The PDK used here is ASAP7 with modified .lib files: the timing, capacitance and power values were changed, while the .lef, .gds and wire RC files are unchanged. All results below are for the modified .lib, and differ from what the original PDK gives.

[config.mk]
export PLATFORM = asap7
export DESIGN_NAME = alu_result_stage
export DESIGN_NICKNAME = d
export VERILOG_FILES = /design/src/rtl/alu_result_stage.sv
export SDC_FILE = /design/constraint.sdc
export NUM_CORES = 1
export LEC_CHECK = 0
export BC_NLDM_LIB_FILES = /design/modified/asap7sc7p5t_AO_RVT_FF_nldm_211120.lib /design/modified/asap7sc7p5t_INVBUF_RVT_FF_nldm_220122.lib /design/modified/asap7sc7p5t_OA_RVT_FF_nldm_211120.lib /design/modified/asap7sc7p5t_SIMPLE_RVT_FF_nldm_211120.lib /design/modified/asap7sc7p5t_SEQ_RVT_FF_nldm_220123.lib
export BUFFER_PORTS_ARGS = -buffer_cell BUFx4_ASAP7_75t_R
export CELL_PAD_IN_SITES_DETAIL_PLACEMENT = 0
export CELL_PAD_IN_SITES_GLOBAL_PLACEMENT = 1
export CORE_UTILIZATION = 38
export CORNER = BC
export DETAILED_ROUTE_END_ITERATION = 8
export PLACE_DENSITY_LB_ADDON = 0.1
export SLEW_MARGIN = 20
export SYNTH_ARGS = -nofsm -noshare
export SYNTH_HDL_FRONTEND = slang
export SYNTH_SLANG_ARGS = --single-unit
export TNS_END_PERCENT = 20
[constraint.sdc]
# times in ps, capacitances in fF
create_clock -name clk -period 170 [get_ports clk]
set_input_delay 8.5 -clock clk [delete_from_list [all_inputs] [get_ports clk]]
set_output_delay 8.5 -clock clk [all_outputs]
set_load 0.5 [all_outputs]
[src/rtl/alu_result_stage.sv]
// alu_result_stage: execute-to-writeback stage behind the ALU.
// Holds results in a 2-entry skid buffer, keeps the {N,Z,C,V} status
// register and resolves conditional branches against it.
//
// Ports:
//   clk, rst                 clock, async active-high reset
//   in_valid / in_ready      producer handshake (ALU side)
//   alu_f, alu_cout, alu_v,  ALU result and flag outputs
//   alu_z
//   in_dest                  destination register address
//   set_flags                update status register on accept
//   is_branch, cond          conditional branch and its condition code
//   out_valid / out_ready    consumer handshake (writeback / PC select)
//   out_data, out_dest       head entry result and destination
//   out_we, out_taken        head is a write / head is a taken branch
//   flags                    status register {N,Z,C,V}
//   count                    buffer occupancy 0..2
module alu_result_stage #(
    parameter int n = 4,
    parameter int r = 2
) (
    input  logic         clk,
    input  logic         rst,
    input  logic         in_valid,
    output logic         in_ready,
    input  logic [n-1:0] alu_f,
    input  logic         alu_cout,
    input  logic         alu_v,
    input  logic         alu_z,
    input  logic [r-1:0] in_dest,
    input  logic         set_flags,
    input  logic         is_branch,
    input  logic [2:0]   cond,
    output logic         out_valid,
    input  logic         out_ready,
    output logic [n-1:0] out_data,
    output logic [r-1:0] out_dest,
    output logic         out_we,
    output logic         out_taken,
    output logic [3:0]   flags,
    output logic [1:0]   count
);

    typedef struct packed {
        logic [n-1:0] data;
        logic [r-1:0] dest;
        logic         we;
        logic         taken;
    } entry_t;

    entry_t     head_q;
    entry_t     tail_q;
    entry_t     new_e;
    logic [1:0] count_q;
    logic [3:0] flags_q;
    logic       accept;
    logic       pop;
    logic       cond_hit;
    logic       flag_upd;

    logic f_n;
    logic f_z;
    logic f_c;
    logic f_v;

    // Ready comes only from registered occupancy, so no
    // combinational path from out_ready back to in_ready.
    assign in_ready  = (count_q != 2'd2);
    assign out_valid = (count_q != 2'd0);
    assign accept    = in_valid & in_ready;
    assign pop       = out_valid & out_ready;
    assign flag_upd  = accept & set_flags & ~is_branch;

    assign f_n = flags_q[3];
    assign f_z = flags_q[2];
    assign f_c = flags_q[1];
    assign f_v = flags_q[0];

    // Branches resolve against the flags held before this edge,
    // so a flag-setting op directly ahead is already visible.
    always_comb begin
        cond_hit = 1'b0;
        unique case (cond)
            3'b000: cond_hit = 1'b1;
            3'b001: cond_hit = f_z;
            3'b010: cond_hit = ~f_z;
            3'b011: cond_hit = f_c;
            3'b100: cond_hit = ~f_c;
            3'b101: cond_hit = f_n;
            3'b110: cond_hit = f_v;
            3'b111: cond_hit = 1'b0;
        endcase
    end

    always_comb begin
        new_e       = '0;
        new_e.data  = alu_f;
        new_e.dest  = in_dest;
        new_e.we    = ~is_branch;
        new_e.taken = is_branch & cond_hit;
    end

    always_ff @(posedge clk or posedge rst) begin
        if (rst) begin
            flags_q <= 4'b0000;
        end else if (flag_upd) begin
            flags_q <= {alu_f[n-1], alu_z, alu_cout, alu_v};
        end
    end

    // head_q is always the oldest entry; tail_q only matters
    // while two entries are held.
    always_ff @(posedge clk or posedge rst) begin
        if (rst) begin
            head_q  <= '0;
            tail_q  <= '0;
            count_q <= 2'd0;
        end else begin
            unique case (1'b1)
                accept & ~pop: begin
                    if (count_q == 2'd0) begin
                        head_q <= new_e;
                    end else begin
                        tail_q <= new_e;
                    end
                    count_q <= count_q + 2'd1;
                end
                accept & pop: begin
                    // only reachable at count 1
                    head_q <= new_e;
                end
                ~accept & pop: begin
                    if (count_q == 2'd2) begin
                        head_q <= tail_q;
                    end
                    count_q <= count_q - 2'd1;
                end
                default: begin
                    count_q <= count_q;
                end
            endcase
        end
    end

    assign out_data  = head_q.data;
    assign out_dest  = head_q.dest;
    assign out_we    = head_q.we;
    assign out_taken = head_q.taken;
    assign flags     = flags_q;
    assign count     = count_q;

endmodule

[asap7_excerpts/config.mk]
# From asap7/config.mk (excerpt)
# The design's config.mk overrides what is set with ?=.
export DONT_USE_CELLS          = *x1p*_ASAP7* *xp*_ASAP7*
export DONT_USE_CELLS          += SDF* ICG*
export IO_PLACER_H             ?= M4
export IO_PLACER_V             ?= M5
export MIN_ROUTING_LAYER       ?= M2
export MIN_CLK_ROUTING_LAYER   ?= M4
export MAX_ROUTING_LAYER       ?= M7
[asap7_excerpts/tech.lef]
# From asap7/lef/asap7_tech_1x_201209.lef (excerpt)
LAYER M2
  TYPE ROUTING ;
  DIRECTION HORIZONTAL ;
  WIDTH 0.018 ;
  PITCH 0.045 0.036 ;
END M2
LAYER M3
  TYPE ROUTING ;
  DIRECTION VERTICAL ;
  PITCH 0.036 ;
  WIDTH 0.018 ;
END M3
LAYER M4
  TYPE ROUTING ;
  DIRECTION HORIZONTAL ;
  PITCH 0.048 ;
  WIDTH 0.024 ;
END M4
LAYER M5
  TYPE ROUTING ;
  DIRECTION VERTICAL ;
  PITCH 0.048 ;
  WIDTH 0.024 ;
END M5
LAYER M6
  TYPE ROUTING ;
  DIRECTION HORIZONTAL ;
  PITCH 0.064 ;
  WIDTH 0.032 ;
END M6
LAYER M7
  TYPE ROUTING ;
  DIRECTION VERTICAL ;
  PITCH 0.064 ;
  WIDTH 0.032 ;
  TYPE ROUTING ;
  DIRECTION VERTICAL ;
END M7
# From asap7/lef/asap7sc7p5t_28_R_1x_220121a.lef (excerpt)
SITE asap7sc7p5t
  CLASS CORE ;
  SIZE 0.054 BY 0.270 ;
END asap7sc7p5t
[asap7_excerpts/setRC.tcl]
# From asap7/setRC.tcl (excerpt)
# Resistance in kohm and capacitance in fF, per um of wire. Final timing uses extracted values instead.
set_layer_rc -layer M2 -resistance 4.62311E-02 -capacitance 1.84542E-01
set_layer_rc -layer M3 -resistance 3.63251E-02 -capacitance 1.53955E-01
set_layer_rc -layer M4 -resistance 2.03083E-02 -capacitance 1.89434E-01
set_layer_rc -layer M5 -resistance 1.93005E-02 -capacitance 1.71593E-01
set_layer_rc -layer M6 -resistance 1.18619E-02 -capacitance 1.76146E-01
set_layer_rc -layer M7 -resistance 1.25311E-02 -capacitance 1.47030E-01
set_wire_rc -signal -resistance 3.23151E-02 -capacitance 1.73323E-01
set_wire_rc -clock -resistance 5.13971E-02 -capacitance 1.44549E-01
[asap7_excerpts/modified/cells.lib]
/* Modified .lib (not the original ASAP7 values) */
/* An excerpt, not the whole library; the values are the modified ones that the flow read. Cells:
   for some kinds of gate, the type with the most total area after synthesis (run 1). It also covers
   part of the worst setup path after synthesis (run 1). Delay tables are given for some arcs of
   that path, cut to the rows and columns near its slews and loads. Where several tables fit an
   arc's edges, the slowest sets its delay; tables that set no delay on this path are left out.
   Further tables are examples, with their first few index points only. Units and nominal
   conditions, the same in each file, are given once. Other cells, attributes and tables are
   omitted. */
/* /design/modified/asap7sc7p5t_AO_RVT_FF_nldm_211120.lib (modified) */
library (asap7sc7p5t_AO_RVT_FF_nldm_211120) {
  delay_model : table_lookup;
  capacitive_load_unit (1,ff);
  leakage_power_unit : "1pW";
  time_unit : "1ps";
  voltage_unit : "1V";
  input_threshold_pct_fall : 50;
  input_threshold_pct_rise : 50;
  nom_voltage : 0.77;
  output_threshold_pct_fall : 50;
  output_threshold_pct_rise : 50;
  slew_lower_threshold_pct_fall : 10;
  slew_lower_threshold_pct_rise : 10;
  slew_upper_threshold_pct_fall : 90;
  slew_upper_threshold_pct_rise : 90;
  lu_table_template (delay_template_7x7_x1) {
    variable_1 : input_net_transition;
    variable_2 : total_output_net_capacitance;
  }
  cell (AO21x2_ASAP7_75t_R) {
    area : 0.10206;
    leakage_power () {
      value : 155.66;
    }
    pin (Y) {
      direction : output;
      function : "(A1 * A2) + (B)";
      timing () {
        related_pin : "B";
        timing_sense : positive_unate;
        timing_type : combinational;
        when : "(!A1 * A2)";
        cell_rise (delay_template_7x7_x1) {
          index_1 ("5, 10");
          index_2 ("1.44, 2.88");
          values ( \
            "11.9407, 14.2265", \
            "13.5301, 15.814" \
          );
        }
      }
    }
    pin (A1) {
      direction : input;
      capacitance : 0.588653;
    }
    pin (A2) {
      direction : input;
      capacitance : 0.60378;
    }
    pin (B) {
      direction : input;
      capacitance : 0.60402;
    }
  }
}
/* /design/modified/asap7sc7p5t_INVBUF_RVT_FF_nldm_220122.lib (modified) */
library (asap7sc7p5t_INVBUF_RVT_FF_nldm_211120) {
  lu_table_template (delay_template_7x7_x1) {
    variable_1 : input_net_transition;
    variable_2 : total_output_net_capacitance;
  }
  cell (BUFx12f_ASAP7_75t_R) {
    area : 0.26244;
    pin (Y) {
      direction : output;
      function : "A";
      timing () {
        related_pin : "A";
        timing_sense : positive_unate;
        timing_type : combinational;
        cell_fall (delay_template_7x7_x1) {
          index_1 ("10, 20, 40");
          index_2 ("5.76, 11.52, 23.04");
          values ( \
            "16.7643, 18.8796, 22.433", \
            "20.4063, 22.5379, 26.1124", \
            "25.6814, 27.9223, 31.6151" \
          );
        }
      }
    }
    pin (A) {
      direction : input;
      capacitance : 2.0814;
    }
  }
  cell (BUFx6f_ASAP7_75t_R) {
    area : 0.1458;
    leakage_power () {
      value : 563.609;
    }
    pin (Y) {
      direction : output;
      function : "A";
      timing () {
        related_pin : "A";
        timing_sense : positive_unate;
        timing_type : combinational;
        cell_rise (delay_template_7x7_x1) {
          index_1 ("10, 20");
          index_2 ("5.76, 11.52, 23.04");
          values ( \
            "17.4788, 21.0023, 27.5279", \
            "20.5701, 24.1089, 30.674" \
          );
        }
        cell_fall (delay_template_7x7_x1) {
          index_1 ("10, 20");
          index_2 ("5.76, 11.52, 23.04");
          values ( \
            "18.1308, 21.4715, 27.3425", \
            "21.8825, 25.162, 31.0297" \
          );
        }
      }
    }
    pin (A) {
      direction : input;
      capacitance : 1.06653;
    }
  }
  cell (INVx1_ASAP7_75t_R) {
    area : 0.04374;
    leakage_power () {
      value : 56.7522;
    }
    pin (Y) {
      direction : output;
      function : "!A";
      timing () {
        related_pin : "A";
        timing_sense : negative_unate;
        timing_type : combinational;
        cell_rise (delay_template_7x7_x1) {
          index_1 ("5, 10, 20");
          index_2 ("0.72, 1.44");
          values ( \
            "3.7066, 5.11599", \
            "4.76141, 6.31614", \
            "6.25416, 8.31931" \
          );
        }
      }
    }
    pin (A) {
      direction : input;
      capacitance : 0.704227;
    }
  }
}
/* /design/modified/asap7sc7p5t_OA_RVT_FF_nldm_211120.lib (modified) */
library (asap7sc7p5t_OA_RVT_FF_nldm_211120) {
  lu_table_template (delay_template_7x7_x1) {
    variable_1 : input_net_transition;
    variable_2 : total_output_net_capacitance;
  }
  power_lut_template (power_template_7x7_x1) {
    variable_1 : input_transition_time;
    variable_2 : total_output_net_capacitance;
  }
  cell (OA211x2_ASAP7_75t_R) {
    area : 0.11664;
    leakage_power () {
      value : 156.015;
    }
    pin (Y) {
      direction : output;
      function : "(A1 * B * C) + (A2 * B * C)";
      timing () {
        related_pin : "B";
        timing_sense : positive_unate;
        timing_type : combinational;
        when : "(A1 * !A2 * C)";
        cell_rise (delay_template_7x7_x1) {
          index_1 ("10, 20");
          index_2 ("1.44, 2.88");
          values ( \
            "23.5253, 26.7428", \
            "25.9166, 29.1347" \
          );
        }
      }
      internal_power () {
        related_pin : "C";
        when : "(!A1 * A2 * B)";
        rise_power (power_template_7x7_x1) {
          index_1 ("5, 10");
          index_2 ("1.44, 2.88");
          values ( \
            "0.268477, 0.275495", \
            "0.265987, 0.272768" \
          );
        }
      }
    }
    pin (A1) {
      direction : input;
      capacitance : 0.562813;
    }
    pin (A2) {
      direction : input;
      capacitance : 0.593236;
    }
    pin (B) {
      direction : input;
      capacitance : 0.454498;
    }
    pin (C) {
      direction : input;
      capacitance : 0.465151;
    }
  }
}
/* /design/modified/asap7sc7p5t_SIMPLE_RVT_FF_nldm_211120.lib (modified) */
library (asap7sc7p5t_SIMPLE_RVT_FF_nldm_250407) {
  lu_table_template (delay_template_7x7) {
    variable_1 : input_net_transition;
    variable_2 : total_output_net_capacitance;
  }
  power_lut_template (power_template_7x7) {
    variable_1 : input_transition_time;
    variable_2 : total_output_net_capacitance;
  }
  cell (AND2x2_ASAP7_75t_R) {
    area : 0.08748;
    cell_leakage_power : 166.329;
    leakage_power () {
      value : 166.329;
    }
    pin (Y) {
      direction : output;
      function : "(A * B)";
      timing () {
        related_pin : "A";
        timing_sense : positive_unate;
        timing_type : combinational;
        cell_rise (delay_template_7x7) {
          index_1 ("5, 10");
          index_2 ("1.44, 2.88, 5.76");
          values ( \
            "12.754, 14.9379, 18.7051", \
            "13.6053, 15.7871, 19.5493" \
          );
        }
      }
    }
    pin (A) {
      direction : input;
      capacitance : 0.610769;
    }
    pin (B) {
      direction : input;
      capacitance : 0.623172;
    }
  }
  cell (NAND2x1_ASAP7_75t_R) {
    area : 0.08748;
    cell_leakage_power : 146.776;
    leakage_power () {
      value : 146.776;
    }
    pin (Y) {
      direction : output;
      function : "(!A) + (!B)";
      timing () {
        related_pin : "B";
        timing_sense : negative_unate;
        timing_type : combinational;
        cell_rise (delay_template_7x7) {
          index_1 ("5, 10, 20");
          index_2 ("0.72, 1.44");
          values ( \
            "4.8591, 6.48343", \
            "6.08702, 7.73478", \
            "7.83604, 10.0152" \
          );
        }
      }
      internal_power () {
        related_pin : "B";
        rise_power (power_template_7x7) {
          index_1 ("5, 10");
          index_2 ("0.72, 1.44");
          values ( \
            "0.432517, 0.472881", \
            "0.394481, 0.429501" \
          );
        }
      }
    }
    pin (A) {
      direction : input;
      capacitance : 1.08977;
    }
    pin (B) {
      direction : input;
      capacitance : 1.09136;
    }
  }
  cell (NOR2x1_ASAP7_75t_R) {
    area : 0.08748;
    cell_leakage_power : 72.4792;
    leakage_power () {
      value : 72.4792;
    }
    pin (Y) {
      direction : output;
      function : "(!A * !B)";
      timing () {
        related_pin : "A";
        timing_sense : negative_unate;
        timing_type : combinational;
        cell_rise (delay_template_7x7) {
          index_1 ("5, 10");
          index_2 ("0.72, 1.44");
          values ( \
            "5.35426, 6.84497", \
            "6.316, 7.85429" \
          );
        }
      }
    }
    pin (A) {
      direction : input;
      capacitance : 1.08944;
    }
    pin (B) {
      direction : input;
      capacitance : 1.10419;
    }
  }
  cell (OR4x1_ASAP7_75t_R) {
    area : 0.10206;
    cell_leakage_power : 91.5087;
    leakage_power () {
      value : 91.5087;
    }
    pin (Y) {
      direction : output;
      function : "(A) + (B) + (C) + (D)";
      timing () {
        related_pin : "A";
        timing_sense : positive_unate;
        timing_type : combinational;
        cell_rise (delay_template_7x7) {
          index_1 ("5, 10, 20");
          index_2 ("0.72, 1.44");
          values ( \
            "11.6802, 14.0918", \
            "13.349, 15.7636", \
            "15.6496, 18.1122" \
          );
        }
      }
    }
    pin (A) {
      direction : input;
      capacitance : 0.742331;
    }
    pin (B) {
      direction : input;
      capacitance : 0.693419;
    }
    pin (C) {
      direction : input;
      capacitance : 0.691937;
    }
    pin (D) {
      direction : input;
      capacitance : 0.712401;
    }
  }
  cell (TIEHIx1_ASAP7_75t_R) {
    area : 0.04374;
    cell_leakage_power : 1.24538;
    leakage_power () {
      value : 1.24538;
    }
    pin (H) {
      direction : output;
      function : "1";
    }
  }
}
/* /design/modified/asap7sc7p5t_SEQ_RVT_FF_nldm_220123.lib (modified) */
library (asap7sc7p5t_SEQ_RVT_FF_nldm_220123) {
  lu_table_template (delay_template_7x7) {
    variable_1 : input_net_transition;
    variable_2 : total_output_net_capacitance;
  }
  power_lut_template (passive_power_template_7x1) {
    variable_1 : input_transition_time;
  }
  cell (DFFASRHQNx1_ASAP7_75t_R) {
    area : 0.37908;
    leakage_power () {
      value : 354.648;
    }
    pin (QN) {
      direction : output;
      function : "IQN";
      timing () {
        related_pin : "CLK";
        timing_sense : non_unate;
        timing_type : rising_edge;
        cell_rise (delay_template_7x7) {
          index_1 ("5, 10, 20");
          index_2 ("0.72, 1.44");
          values ( \
            "43.9632, 48.1662", \
            "45.7662, 49.9812", \
            "48.9885, 53.2039" \
          );
        }
      }
    }
    pin (CLK) {
      direction : input;
      capacitance : 0.593719;
      internal_power () {
        when : "(!D * !RESETN * !SETN * !QN)";
        rise_power (passive_power_template_7x1) {
          index_1 ("5, 10");
          values ( \
            "0.324465, 0.31977" \
          );
        }
      }
    }
    pin (D) {
      direction : input;
      capacitance : 0.735646;
    }
    pin (RESETN) {
      direction : input;
      capacitance : 0.947433;
    }
    pin (SETN) {
      direction : input;
      capacitance : 1.37406;
    }
    ff (IQN,IQNN) {
      clear : "!SETN";
      clocked_on : "CLK";
      next_state : "!D";
      preset : "!RESETN";
    }
  }
}
The following results are with the modified .lib, not the original.
======== Word-level counts from Yosys, hierarchy flattened ========
Index checks and enable logic that the tools add are counted.
word-level totals
  register bits after elaboration ......... 22
  word-level logic and storage cells ...... 49
  output and inout bits ................... 16
cells by class
  equal/unequal tests ..................... 11
  bitwise logic cells ..................... 14
  $add $sub $neg .......................... 2
  reduce and logical (&&, ||, !) cells .... 7
  mux-type cells .......................... 5
operators by type and width
  operator                                             number
  one-hot mux 8 bit (3 select lines)                   1
  2-to-1 mux 8 bit                                     2
  equality test 3 bit, second input constant           4
  AND 1 bit                                            8
  one-hot mux 1 bit (8 select lines)                   1
  equality test 3 x 2 -> 1 bit, second input constant  2
  NOT 1 bit                                            6
  != test 2 x 1 -> 1 bit, second input constant        2
  one-hot mux 2 bit (2 select lines)                   1
  nonzero test 2 bit                                   2
  equality test 3 x 1 -> 1 bit, second input constant  1
  logical NOT 3 bit                                    1
  AND reduction 3 bit                                  1
  nonzero test 3 bit                                   1
  adder 2 x 1 -> 2 bit, second input constant          1
  equality test 2 bit, second input constant           1
  logical NOT 2 bit                                    1
  != test 2 bit, second input constant                 1
  AND reduction 2 bit                                  1
  subtractor 2 x 1 -> 2 bit, second input constant     1

======== Depth between registers and ports, before layout ========
Gate-level depths: netlist (run 1).
  depth in word-level cells ............... 6
  gate-level depth with buffers ........... 8
  mapped depth without buffers ............ 5

======== Least setup slack after synthesis (run 1) ========
OpenSTA, ideal clock, no wires.
  path kind ............................... register -> register
  from .................................... register count_q[0] (netlist: count[0])
  to ...................................... register head_q (netlist bit out_we)
  data required time ...................... 152.5 ps
  cell stages (with the launch flop) ...... 9
  path buffers ............................ 3
  setup slack ............................. -25.1 ps
  data arrival time ....................... 177.5 ps
  setup time .............................. 17.5 ps
  period minus slack after synthesis ...... 195.1 ps
  path through ............................ DFFASRHQNx1 > BUFx6f > NAND2x2 > OA211x2 > BUFx6f > BUFx12f > NAND2x1 > OA211x2 > AO21x2
between the ends
  cells in the longest elaborated chain, start to end .. 6
  elaborated cells between the ends (all ways) .. 16
ends and longest elaborated chain
  item                                                                    line  text
  start, declared                                                         54    logic [1:0] count_q;
  start signal, assigned                                                  126   count_q <= count_q + 2'd1;
  start signal, assigned                                                  136   count_q <= count_q - 2'd1;
  start signal, assigned                                                  139   count_q <= count_q;
  nonzero test 2 bit *                                                    69    assign out_valid = (count_q != 2'd0);
  named net out_valid                                                     34    output logic out_valid,
  AND 1 bit *                                                             71    assign pop = out_valid & out_ready;
  NOT 1 bit                                                               120   accept & ~pop: begin
  AND 1 bit                                                               120
  != test 2 x 1 -> 1 bit (no line) or nonzero test 3 bit (tied branches)  --
  AND reduction 3 bit (no line)                                           --
  end signal, assigned                                                    122   head_q <= new_e;
  end signal, assigned                                                    130   head_q <= new_e;
  end signal, assigned                                                    134   head_q <= tail_q;
  end, declared                                                           51    entry_t head_q;
Mark *: on every way through the listed nets, which the timed path passes. The rest lies on a longest branch.
A chain may end at the register's enable or synchronous reset.

======== Worst setup path in the final report (run 1) ========
  from .................................... register count_q[1] (netlist: count[1])
  to ...................................... register flags_q[1] (netlist: flags[1])
between the ends
  cells in the longest elaborated chain, start to end .. 4
ends and longest elaborated chain
  item                    line  text
  != test 2 bit           68    assign in_ready = (count_q != 2'd2);
  AND 1 bit               70    assign accept = in_valid & in_ready;
  AND 1 bit (2 in a row)  72    assign flag_upd = accept & set_flags & ~is_branch;
  end signal, assigned    107   flags_q <= {alu_f[n-1], alu_z, alu_cout, alu_v};
  end, declared           55    logic [3:0] flags_q;
Every way passes these cells.

======== Use of the excerpt's cells after synthesis (run 1) ========
instances and area
  cell                           number  area of all instances (um^2)
  DFFASRHQNx1                    22      8.340
  NAND2x1                        18      1.575
  OA211x2                        10      1.166
  INVx1                          25      1.094
  AO21x2                         7       0.714
  OR4x1                          3       0.306
  BUFx6f                         2       0.292
  BUFx12f                        1       0.262
  AND2x2                         2       0.175
  NOR2x1                         1       0.087
  TIEHIx1                        1       0.044
  types not in the excerpt (14)  33      3.368
  all cells                      125     17.423

======== Cell delays on the worst setup path before layout (run 1) ========
OpenSTA, ideal clock, no wires.
start of the path
  path kind ............................... register -> register
  clock arrival at the launching flip-flop .. 0.0 ps
arc by arc
  cell         pins       transitions   input slew (ps)  output load (fF)  cell delay (ps)
  DFFASRHQNx1  CLK to QN  rise to rise  0.0              1.07              44.2
  BUFx6f       A to Y     rise to rise  18.9             7.26              21.1
  NAND2x2      A to Y     rise to fall  13.2             0.96              4.9
  OA211x2      C to Y     fall to fall  8.8              1.06              30.9
  BUFx6f       A to Y     fall to fall  11.5             7.53              19.7
  BUFx12f      A to Y     fall to fall  11.9             7.04              17.9
  NAND2x1      B to Y     fall to rise  8.7              0.45              5.2
  OA211x2      B to Y     rise to rise  10.1             0.60              21.7
  AO21x2       B to Y     rise to rise  8.6              0.74              12.0
end of the path
  data arrival time ....................... 177.5 ps
  data required time ...................... 152.5 ps
  setup slack ............................. -25.1 ps

The following results are with the modified .lib, not the original.
==> run metrics, run 1 <==
Reg-to-Reg Start=count[1]; number of H-tree branching levels=1; maximum capacitance violations=0; reported leakage power=27.1 nW; RSZ-0062 raised after global routing=yes; Data required, critical path=199 ps; DRT iter0 DRCs=19; maximum resistive drop on vdd=5.50 mV; main combinational cell family by area after synthesis=compound AO/OA/AOI/OAI gates; share of the cycle needed by the critical path after routing=110%; length in cells of the worst reg-to-reg path=6; via density per instance=5.52; slack of the worst reg-to-reg path=-18 ps; slew at the pin closest to its max-slew limit=116 ps; drt drc=0; clock insertion delay at the later pin of the skew report=43 ps; fraction of final layout cells sized beyond drive strength 1=52.3%; count of input and output buffers=33; TritonCTS clock tree=done; run status=finished, violations left; capture point of the worst reg-to-reg path=flags[1]; Total GRT Usage=6.50%; DIE AREA=76.9 um2; simple logic cell fraction of the synthesized area=16.2%; average routed wire per standard cell=1.41 um; wire length of the first global-routing pass=639 um; Max Buffers Root-to-Sink=2; number of placed I/O pins=34; highest attainable clock frequency=5330 MHz; most numerous cell in the Yosys netlist=INVx1_ASAP7_75t_R; crit start category=flip-flop; post-synthesis compound-gate area fraction=24.0%; # fillers=249; Reg clk slew, reported paths=35 ps; total power=0.853 mW; Die X=8.77 um; crit path from=count[1]; dominant synthesized flop cell=DFFASRHQNx1_ASAP7_75t_R; share of flip-flops with an asynchronous set or reset after synthesis=100%; post-synthesis instance total=125; placed cell areas=23.4 um2; FF+latch count, synth=22; Setup-failing EPs final=22; slack of the critical path=-17.7 ps; final weighted congestion in routability-driven placement=0.494; count of antenna diodes in the layout=0; number of global-route vias before repair=1480; synthesized area per cell=0.139 um2; Worst Setup Slack post-DPL=-17.8 ps; path type of the worst setup path=reg -> reg; worst-path fanout max=7; violations in the final reports=negative setup slack; ratio of total power to cell area=32300 nW/um2; Worst Hold Class=in -> async; Post-Synthesis Cell Area=17.4 um2; unique cell type count in the Yosys netlist=25; Final Routed Wirelength=376 um; Detail Route Antenna Nets=0; worst hold-check slack=2.47 ps; largest net degree at the start of global routing=23; total area of multi-input combinational cells=7.12 um2; worst slew margin relative to its limit=63.9%; Yosys top cell by area=DFFASRHQNx1_ASAP7_75t_R; post-synthesis share of cell area spent on full adders, half adders and majority gates=0%; count of yosys warnings during synthesis=1; number of buffers inserted during clock tree synthesis=3; worst endpoint data arrival time=217 ps; starting utilization of the core area=40.2%; count of pins over their slew limit=0; overall overflow remaining after global route=0; share of the synthesized area in the top cell type=47.9%; number of rows in the core area=24; library cell used as clock root buffer=BUFx2_ASAP7_75t_R; Area growth syn-to-layout=51.7%; number of nets in the layout=238; time the final worst path needs with I/O delays and setup=188 ps; vias after detailed routing=1467; die outline height=8.77 um; sequential fraction of the synthesis area=47.9%; area inside the core boundary=43.4 um2; cell types occupying the most area after synthesis=DFFASRHQNx1_ASAP7_75t_R, NAND2x1_ASAP7_75t_R, OA211x2_ASAP7_75t_R; commonest cells in the synthesized netlist=INVx1_ASAP7_75t_R, DFFASRHQNx1_ASAP7_75t_R, NAND2x1_ASAP7_75t_R; clock tree skew after final layout=3.55 ps; Pre-Repair DR Iteration Count=3; estimated wirelength of the detail-placed design=263 um; parity-gate share of the synthesized area counting xor and xnor cells=0%; number of clock sinks=22; register area=8.34 um2; Finished Cell Area=26.4 um2; number of failing hold endpoints at the final stage=0; Critical Path Sink Type=flip-flop
## what timing repair did
action / in CTS / in global routing
hold buffers: 25 / 2
setup endpoints to repair: 22 / 23
setup buffers: 5 / 0
cloned: 1 / 0
pin swaps: 10 / 4
hold endpoints to repair: 37 / 3
resized for setup: 9 / 2
## registers in the layout, indices dropped and copies added (netlist names)
name / count
count: 2
flags: 4
out_data: 4
out_dest: 2
out_taken: 1
out_we: 1
tail_q: 8
## worst max-delay path: stages, from the launching register on
cell and delay (ps):
DFFASRHQNx1_ASAP7_75t_R 69, INVx1_ASAP7_75t_R 11, AND2x2_ASAP7_75t_R 15, OR4x1_ASAP7_75t_R 31, BUFx6f_ASAP7_75t_R 20, NAND2x1_ASAP7_75t_R 7
OA21x2_ASAP7_75t_R 19
## metrics by stage
step                      cells  TNS (ps)  utilization, %
after floorplan             146      -243               -
after global placement      230      -206            53.8
after detailed placement    230      -233            53.8
after CTS                   264      -298            60.5
after global routing        266      -395            60.9
final                       266      -300            60.9
## cell usage in the layout, fill, tap and decap left out, drive strengths merged, types with 3 or more instances in the layout
cell       instances
DFFASRHQN         22
BUF               79
NAND2             19
OR4                3
OR3                3
INV               25
OA21              11
TIEHI             22
AO21              10
OA211             11
## how the worst max path moves through the flow
stage / to / slack (ps) / depth (start not counted)
5_1_grt: flags[0] / -24 / 6
2_1_floorplan: out_we / -23 / 8
6_report: flags[1] / -18 / 6
3_3_place_gp: out_data[1] / -16 / 5
3_5_place_dp: out_data[1] / -18 / 5
4_1_cts: flags[1] / -19 / 6
## where the power goes
group / internal (mW) / switching (mW)
clock: 0.0235 / 0.0633
combinational: 0.304 / 0.152
sequential: 0.267 / 0.0421
## area by class of cell
cell class	count	share of cell area (%)
tie cells	22	3.64
clock buffers	3	0.827
inverters	25	4.19
repair buffers	76	27.6
well taps	48	5.30
flip-flops and latches	22	31.5
multi-input cells	70	26.9
## metal layers
layer  global-route usage, %  up-vias  wire [um]
M3                      12.6       75        182
M4                      2.95       17         34
M5                      2.24        0         12
M2                      14.0      802        146
M1                         -      573          -
M7                         0        -          0
M6                         0        0          0
## cells by family after synthesis
logic type / count (synthesis)
compound gates: 38
buf+inv: 33
simple gates: 31
flops: 22
other cells: 1
No activity file was read; power rests on OpenSTA's default activity.
==> run 2: changes to the inputs <==
Settings changed: GPL_TIMING_DRIVEN set to 0.
The following results are with the modified .lib, not the original.
==> run 2 against run 1 <==
  * The run still ends with negative setup slack unresolved
  * Wire length grew 0.53%
  * Via count down 2.9%
  * Die area unchanged
  * Largest power group unchanged
  * Sequential share of layout area fell by 0.66 points
  * First-iteration DRC count down 11%
  * Register-to-register slack worse by 6 ps
  * Total power is essentially flat
  * Cell count rose by 0.38%
  * Clock power is 0.5% lower
  * Flip-flop and latch count is the same
  * Largest cell class unchanged
  * Design area is 2.2% higher
  * Sequential power about the same
==> run metrics, run 2 (same netlist as run 1, synthesis figures left out) <==
run status=finished, violations left; violations in the final reports=negative setup slack; Critical Path Sink Type=flip-flop; maximum capacitance violations=0; number of buffers inserted during clock tree synthesis=3; CP max stage delay=55 ps; die outline height=8.77 um; estimated wirelength of the detail-placed design=257 um; worst endpoint data arrival time=223 ps; total power=0.853 mW; Reg-to-Reg Start=count[0]; number of rows in the core area=24; Final Routed Wirelength=378 um; maximum resistive drop on vdd=5.31 mV; number of H-tree branching levels=1; worst-path fanout max=5; worst hold-check slack=0.829 ps; library cell used as clock root buffer=BUFx2_ASAP7_75t_R; worst slew margin relative to its limit=62.5%; Worst Hold Class=in -> async; ratio of total power to cell area=31600 nW/um2; count of antenna diodes in the layout=0; length in cells of the worst reg-to-reg path=7; clock tree skew after final layout=3.50 ps; number of nets in the layout=239; area inside the core boundary=43.4 um2; buffering stage count on the worst path with inverters included=2; Total GRT Usage=6.47%; largest net degree at the start of global routing=23; wire length of the first global-routing pass=632 um; DIE AREA=76.9 um2; DRT iter0 DRCs=17; RSZ-0062 raised after global routing=yes; starting utilization of the core area=40.2%; M3 WL post-DR=184 um; number of failing hold endpoints at the final stage=0; Die X=8.77 um; clock insertion delay at the later pin of the skew report=43 ps; slew at the pin closest to its max-slew limit=120 ps; share of the cycle needed by the critical path after routing=114%; flip-flop count of the largest register, all copies and words added=8; final weighted congestion in routability-driven placement=0.502; CP max stage cell=DFFASRHQNx1_ASAP7_75t_R; number of global-route vias before repair=1469; Area growth syn-to-layout=55.0%; average routed wire per standard cell=1.42 um; cell class contributing the biggest share of worst-path delay=compound AO/OA/AOI/OAI gates; path type of the worst setup path=reg -> reg; routed wl M4=33 um; leading cell type in the layout, fill and taps excluded=BUFx2_ASAP7_75t_R; Max Buffers Root-to-Sink=2; TritonCTS clock tree=done; count of input and output buffers=31; time the final worst path needs with I/O delays and setup=194 ps; crit start category=flip-flop; Data required, critical path=199 ps; M2 WL=144 um; Reg clk slew, reported paths=35 ps; ordered cell list for the critical path=BUFx6f, NAND2x2, OA211x2, BUFx6f, NAND2x1, OA211x2, AO21x2; overall overflow remaining after global route=0; reported leakage power=29.8 nW; # fillers=257; slack of the worst reg-to-reg path=-24 ps; number of clock sinks=22; capture point of the worst reg-to-reg path=out_data[3]; Biggest register=tail_q; vias after detailed routing=1424; highest attainable clock frequency=5150 MHz; Detail Route Antenna Nets=0; via density per instance=5.33; Pre-Repair DR Iteration Count=2; fraction of final layout cells sized beyond drive strength 1=53.4%; drt drc=0; Setup-failing EPs final=21; number of placed I/O pins=34; slack of the critical path=-24.2 ps; most frequent cells in the layout=BUFx2_ASAP7_75t_R, BUFx4_ASAP7_75t_R, INVx1_ASAP7_75t_R, DFFASRHQNx1_ASAP7_75t_R, TIEHIx1_ASAP7_75t_R; count of pins over their slew limit=0
## run 2: worst max path at each step
stage          cells past startpoint     endpoint  slack [ps]     start
6_report                           7  out_data[3]         -24  count[0]
5_1_grt                            7  out_data[3]         -27  count[0]
4_1_cts                            7  out_data[3]         -27  count[0]
3_5_place_dp                       8       out_we         -30  count[0]
3_3_place_gp                       8       out_we         -30  count[0]
2_1_floorplan                      8       out_we         -23  count[0]
## run 2: cell type report
cell class / count / area [um2] / share of cell area [%]
buffer: 7 / 1.12 / 4.16
multi-input combinational: 69 / 7.07 / 26.2
timing repair buffer: 71 / 6.77 / 25.1
clock buffer: 3 / 0.219 / 0.810
inverter: 25 / 1.12 / 4.16
tap: 48 / 1.40 / 5.18
sequential: 22 / 8.34 / 30.9
tie: 22 / 0.962 / 3.56
## run 2: routing by layer
metal,global-route usage (%),share of wire [%]
M2,13.6,38
M3,12.8,49
M4,2.52,8.7
M5,2.69,4.0
M6,0,0
M7,0,0
## run 2: metrics by stage
step / utilization, % / TNS, ps / instance area, um2 / setup slack, ps / instances
5_1_grt: 62.2 / -379 / 27.0 / -27.2 / 267
6_report: 62.2 / -297 / 27.0 / -24.2 / 267
2_1_floorplan: - / -243 / 18.3 / -22.7 / 146
3_3_place_gp: 52.8 / -389 / 22.9 / -29.7 / 225
3_5_place_dp: 52.8 / -389 / 22.9 / -30.1 / 225
4_1_cts: 61.2 / -322 / 26.5 / -26.9 / 264
## run 2: timing repair
item,CTS,global route
pin swaps,6,5
endpoints found under the setup margin,21,23
resized for setup,11,9
endpoints found under the hold margin,37,1
setup buffers,11,2
hold buffers,26,1
## run 2: worst reg2reg max path: cells and delay by family (launching register included)
| kind | cells | stage delay [ps] |
|---|---|---|
| compound gates | 3 | 70 |
| buf+inv | 2 | 43 |
| flops | 1 | 55 |
| simple gates | 2 | 12 |
## run 2: report_power, final
| part | switching (mW) | internal (mW) |
|---|---|---|
| sequential | 0.0443 | 0.267 |
| clock | 0.0629 | 0.0235 |
| combinational | 0.149 | 0.306 |
==> run 3: changes to the inputs <==
Settings changed: REMOVE_ABC_BUFFERS set to 1.
The following results are with the modified .lib, not the original.
==> run 3 against run 2 <==
  * The run still ends with negative setup slack unresolved
  * Clock power increased by 98%
  * Cell count unchanged
  * Register-to-register slack about the same
  * Hold slack improved by 0.92 ps
  * Die area unchanged
  * Largest power group unchanged
==> run metrics, run 3 (same netlist as run 1, synthesis figures left out) <==
run status=finished, violations left; violations in the final reports=negative setup slack; ordered cell list for the critical path=BUFx6f, NAND2x2, BUFx3, OA211x2, INVx1, AND3x1, AO21x1; CP max stage cell=DFFASRHQNx1_ASAP7_75t_R; Critical Path Sink Type=flip-flop; number of global-route vias before repair=1486; Pre-Repair DR Iteration Count=2; worst slew margin relative to its limit=63.4%; number of placed I/O pins=34; path type of the worst setup path=reg -> reg; cell class contributing the biggest share of worst-path delay=flip-flops; total power=0.928 mW; leading cell type in the layout, fill and taps excluded=BUFx4_ASAP7_75t_R; largest net degree at the start of global routing=23; die outline height=8.77 um; clock tree skew after final layout=4.92 ps; DIE AREA=76.9 um2; Setup-failing EPs final=23; Detail Route Antenna Nets=0; estimated wirelength of the detail-placed design=238 um; Die X=8.77 um; count of antenna diodes in the layout=0; count of pins over their slew limit=0; routed wl M4=27 um; Reg clk slew, reported paths=40 ps; library cell used as clock root buffer=BUFx2_ASAP7_75t_R; time the final worst path needs with I/O delays and setup=196 ps; critical path depth=7; starting utilization of the core area=40.2%; Reg-to-Reg Start=count[0]; slack of the critical path=-25.7 ps; length in cells of the worst reg-to-reg path=7; number of buffers inserted during clock tree synthesis=3; count of input and output buffers=33; number of nets in the layout=238; maximum capacitance violations=0; number of H-tree branching levels=1; slack of the worst reg-to-reg path=-26 ps; ratio of total power to cell area=35000 nW/um2; flip-flop count of the largest register, all copies and words added=8; most frequent cells in the layout=BUFx4_ASAP7_75t_R, BUFx2_ASAP7_75t_R, INVx1_ASAP7_75t_R, DFFASRHQNx1_ASAP7_75t_R, TIEHIx1_ASAP7_75t_R; # fillers=242; capture point of the worst reg-to-reg path=out_taken; clock insertion delay at the later pin of the skew report=46 ps; DRT iter0 DRCs=11; crit path capture=out_taken; Data required, critical path=201 ps; top routing layer used=M5; worst endpoint data arrival time=226 ps; crit start category=flip-flop; number of failing hold endpoints at the final stage=0; Final Routed Wirelength=374 um; TritonCTS clock tree=done; number of rows in the core area=24; crit path from=count[0]; Total GRT Usage=6.30%; buffering stage count on the worst path with inverters included=3; highest attainable clock frequency=5110 MHz; M3 WL post-DR=185 um; Area growth syn-to-layout=52.0%; drt drc=0; number of clock sinks=22; CP max stage delay=63 ps; worst-path fanout max=7; slew at the pin closest to its max-slew limit=117 ps; final weighted congestion in routability-driven placement=0.488; worst hold-check slack=1.74 ps; RSZ-0062 raised after global routing=yes; Worst Hold Class=in -> reg; reported leakage power=26.5 nW; overall overflow remaining after global route=0; vias after detailed routing=1434; share of the cycle needed by the critical path after routing=115%; Max Buffers Root-to-Sink=2; M2 WL=140 um; Biggest register=tail_q; via density per instance=5.37; area inside the core boundary=43.4 um2; average routed wire per standard cell=1.40 um; maximum resistive drop on vdd=7.24 mV; wire length of the first global-routing pass=626 um; fraction of final layout cells sized beyond drive strength 1=53.9%
==> run 3: layer usage <==
layer / global-route usage [%] / up-vias
M7: 0 / -
M6: 0 / 0
M5: 2.75 / 0
M4: 1.82 / 23
M3: 12.9 / 79
M2: 13.2 / 758
M1: - / 574
==> run 3: metrics by stage <==
stage	setup TNS [ps]	worst slack (ps)	cells	util, %	area, um2
floorplan	-394	-24.9	138	-	17.4
global placement	-580	-34.0	219	51.1	22.2
detailed placement	-610	-36.0	219	51.1	22.2
CTS	-325	-25.0	259	59.2	25.7
global route	-521	-30.0	267	61.0	26.5
finish	-419	-25.7	267	61.0	26.5
==> run 3: how the worst min path moves through the flow <==
stage               cells after the start  slack, ps       from        end
global route                            4       -0.2  is_branch  out_taken
detailed placement                      2         35      alu_v   flags[0]
global placement                        2         34      alu_v   flags[0]
CTS                                     4        0.4  out_ready   count[1]
finish                                  4          2  is_branch  out_taken
floorplan                               2         11   in_valid   count[0]
==> run 3: tightest hold or removal path, stage by stage <==
cell	delay (ps)
BUFx2_ASAP7_75t_R	12
BUFx4_ASAP7_75t_R	22
AND3x1_ASAP7_75t_R	10
AO21x1_ASAP7_75t_R	13
==> run 3: final cells by class <==
class                      instances  area (um2)  area share, %
sequential                        22        8.34           31.5
multi-input combinational         70        7.14           27.0
timing repair buffer              76        6.85           25.9
tie                               22       0.962           3.63
inverter                          25        1.12           4.24
clock buffer                       4       0.656           2.48
tap                               48        1.40           5.29
==> run 3: repair_timing <==
action	in CTS	in global routing
resized for setup	4	2
setup endpoints to repair	23	22
gates cloned	1	0
endpoints found under the hold margin	37	1
pin swaps	2	9
hold buffers	28	1
setup buffers	7	7
==> run 3: power by group <==
| part | internal (mW) | switching, mW |
|---|---|---|
| Clock | 0.100 | 0.0710 |
| Sequential | 0.267 | 0.0420 |
| Combinational | 0.297 | 0.150 |
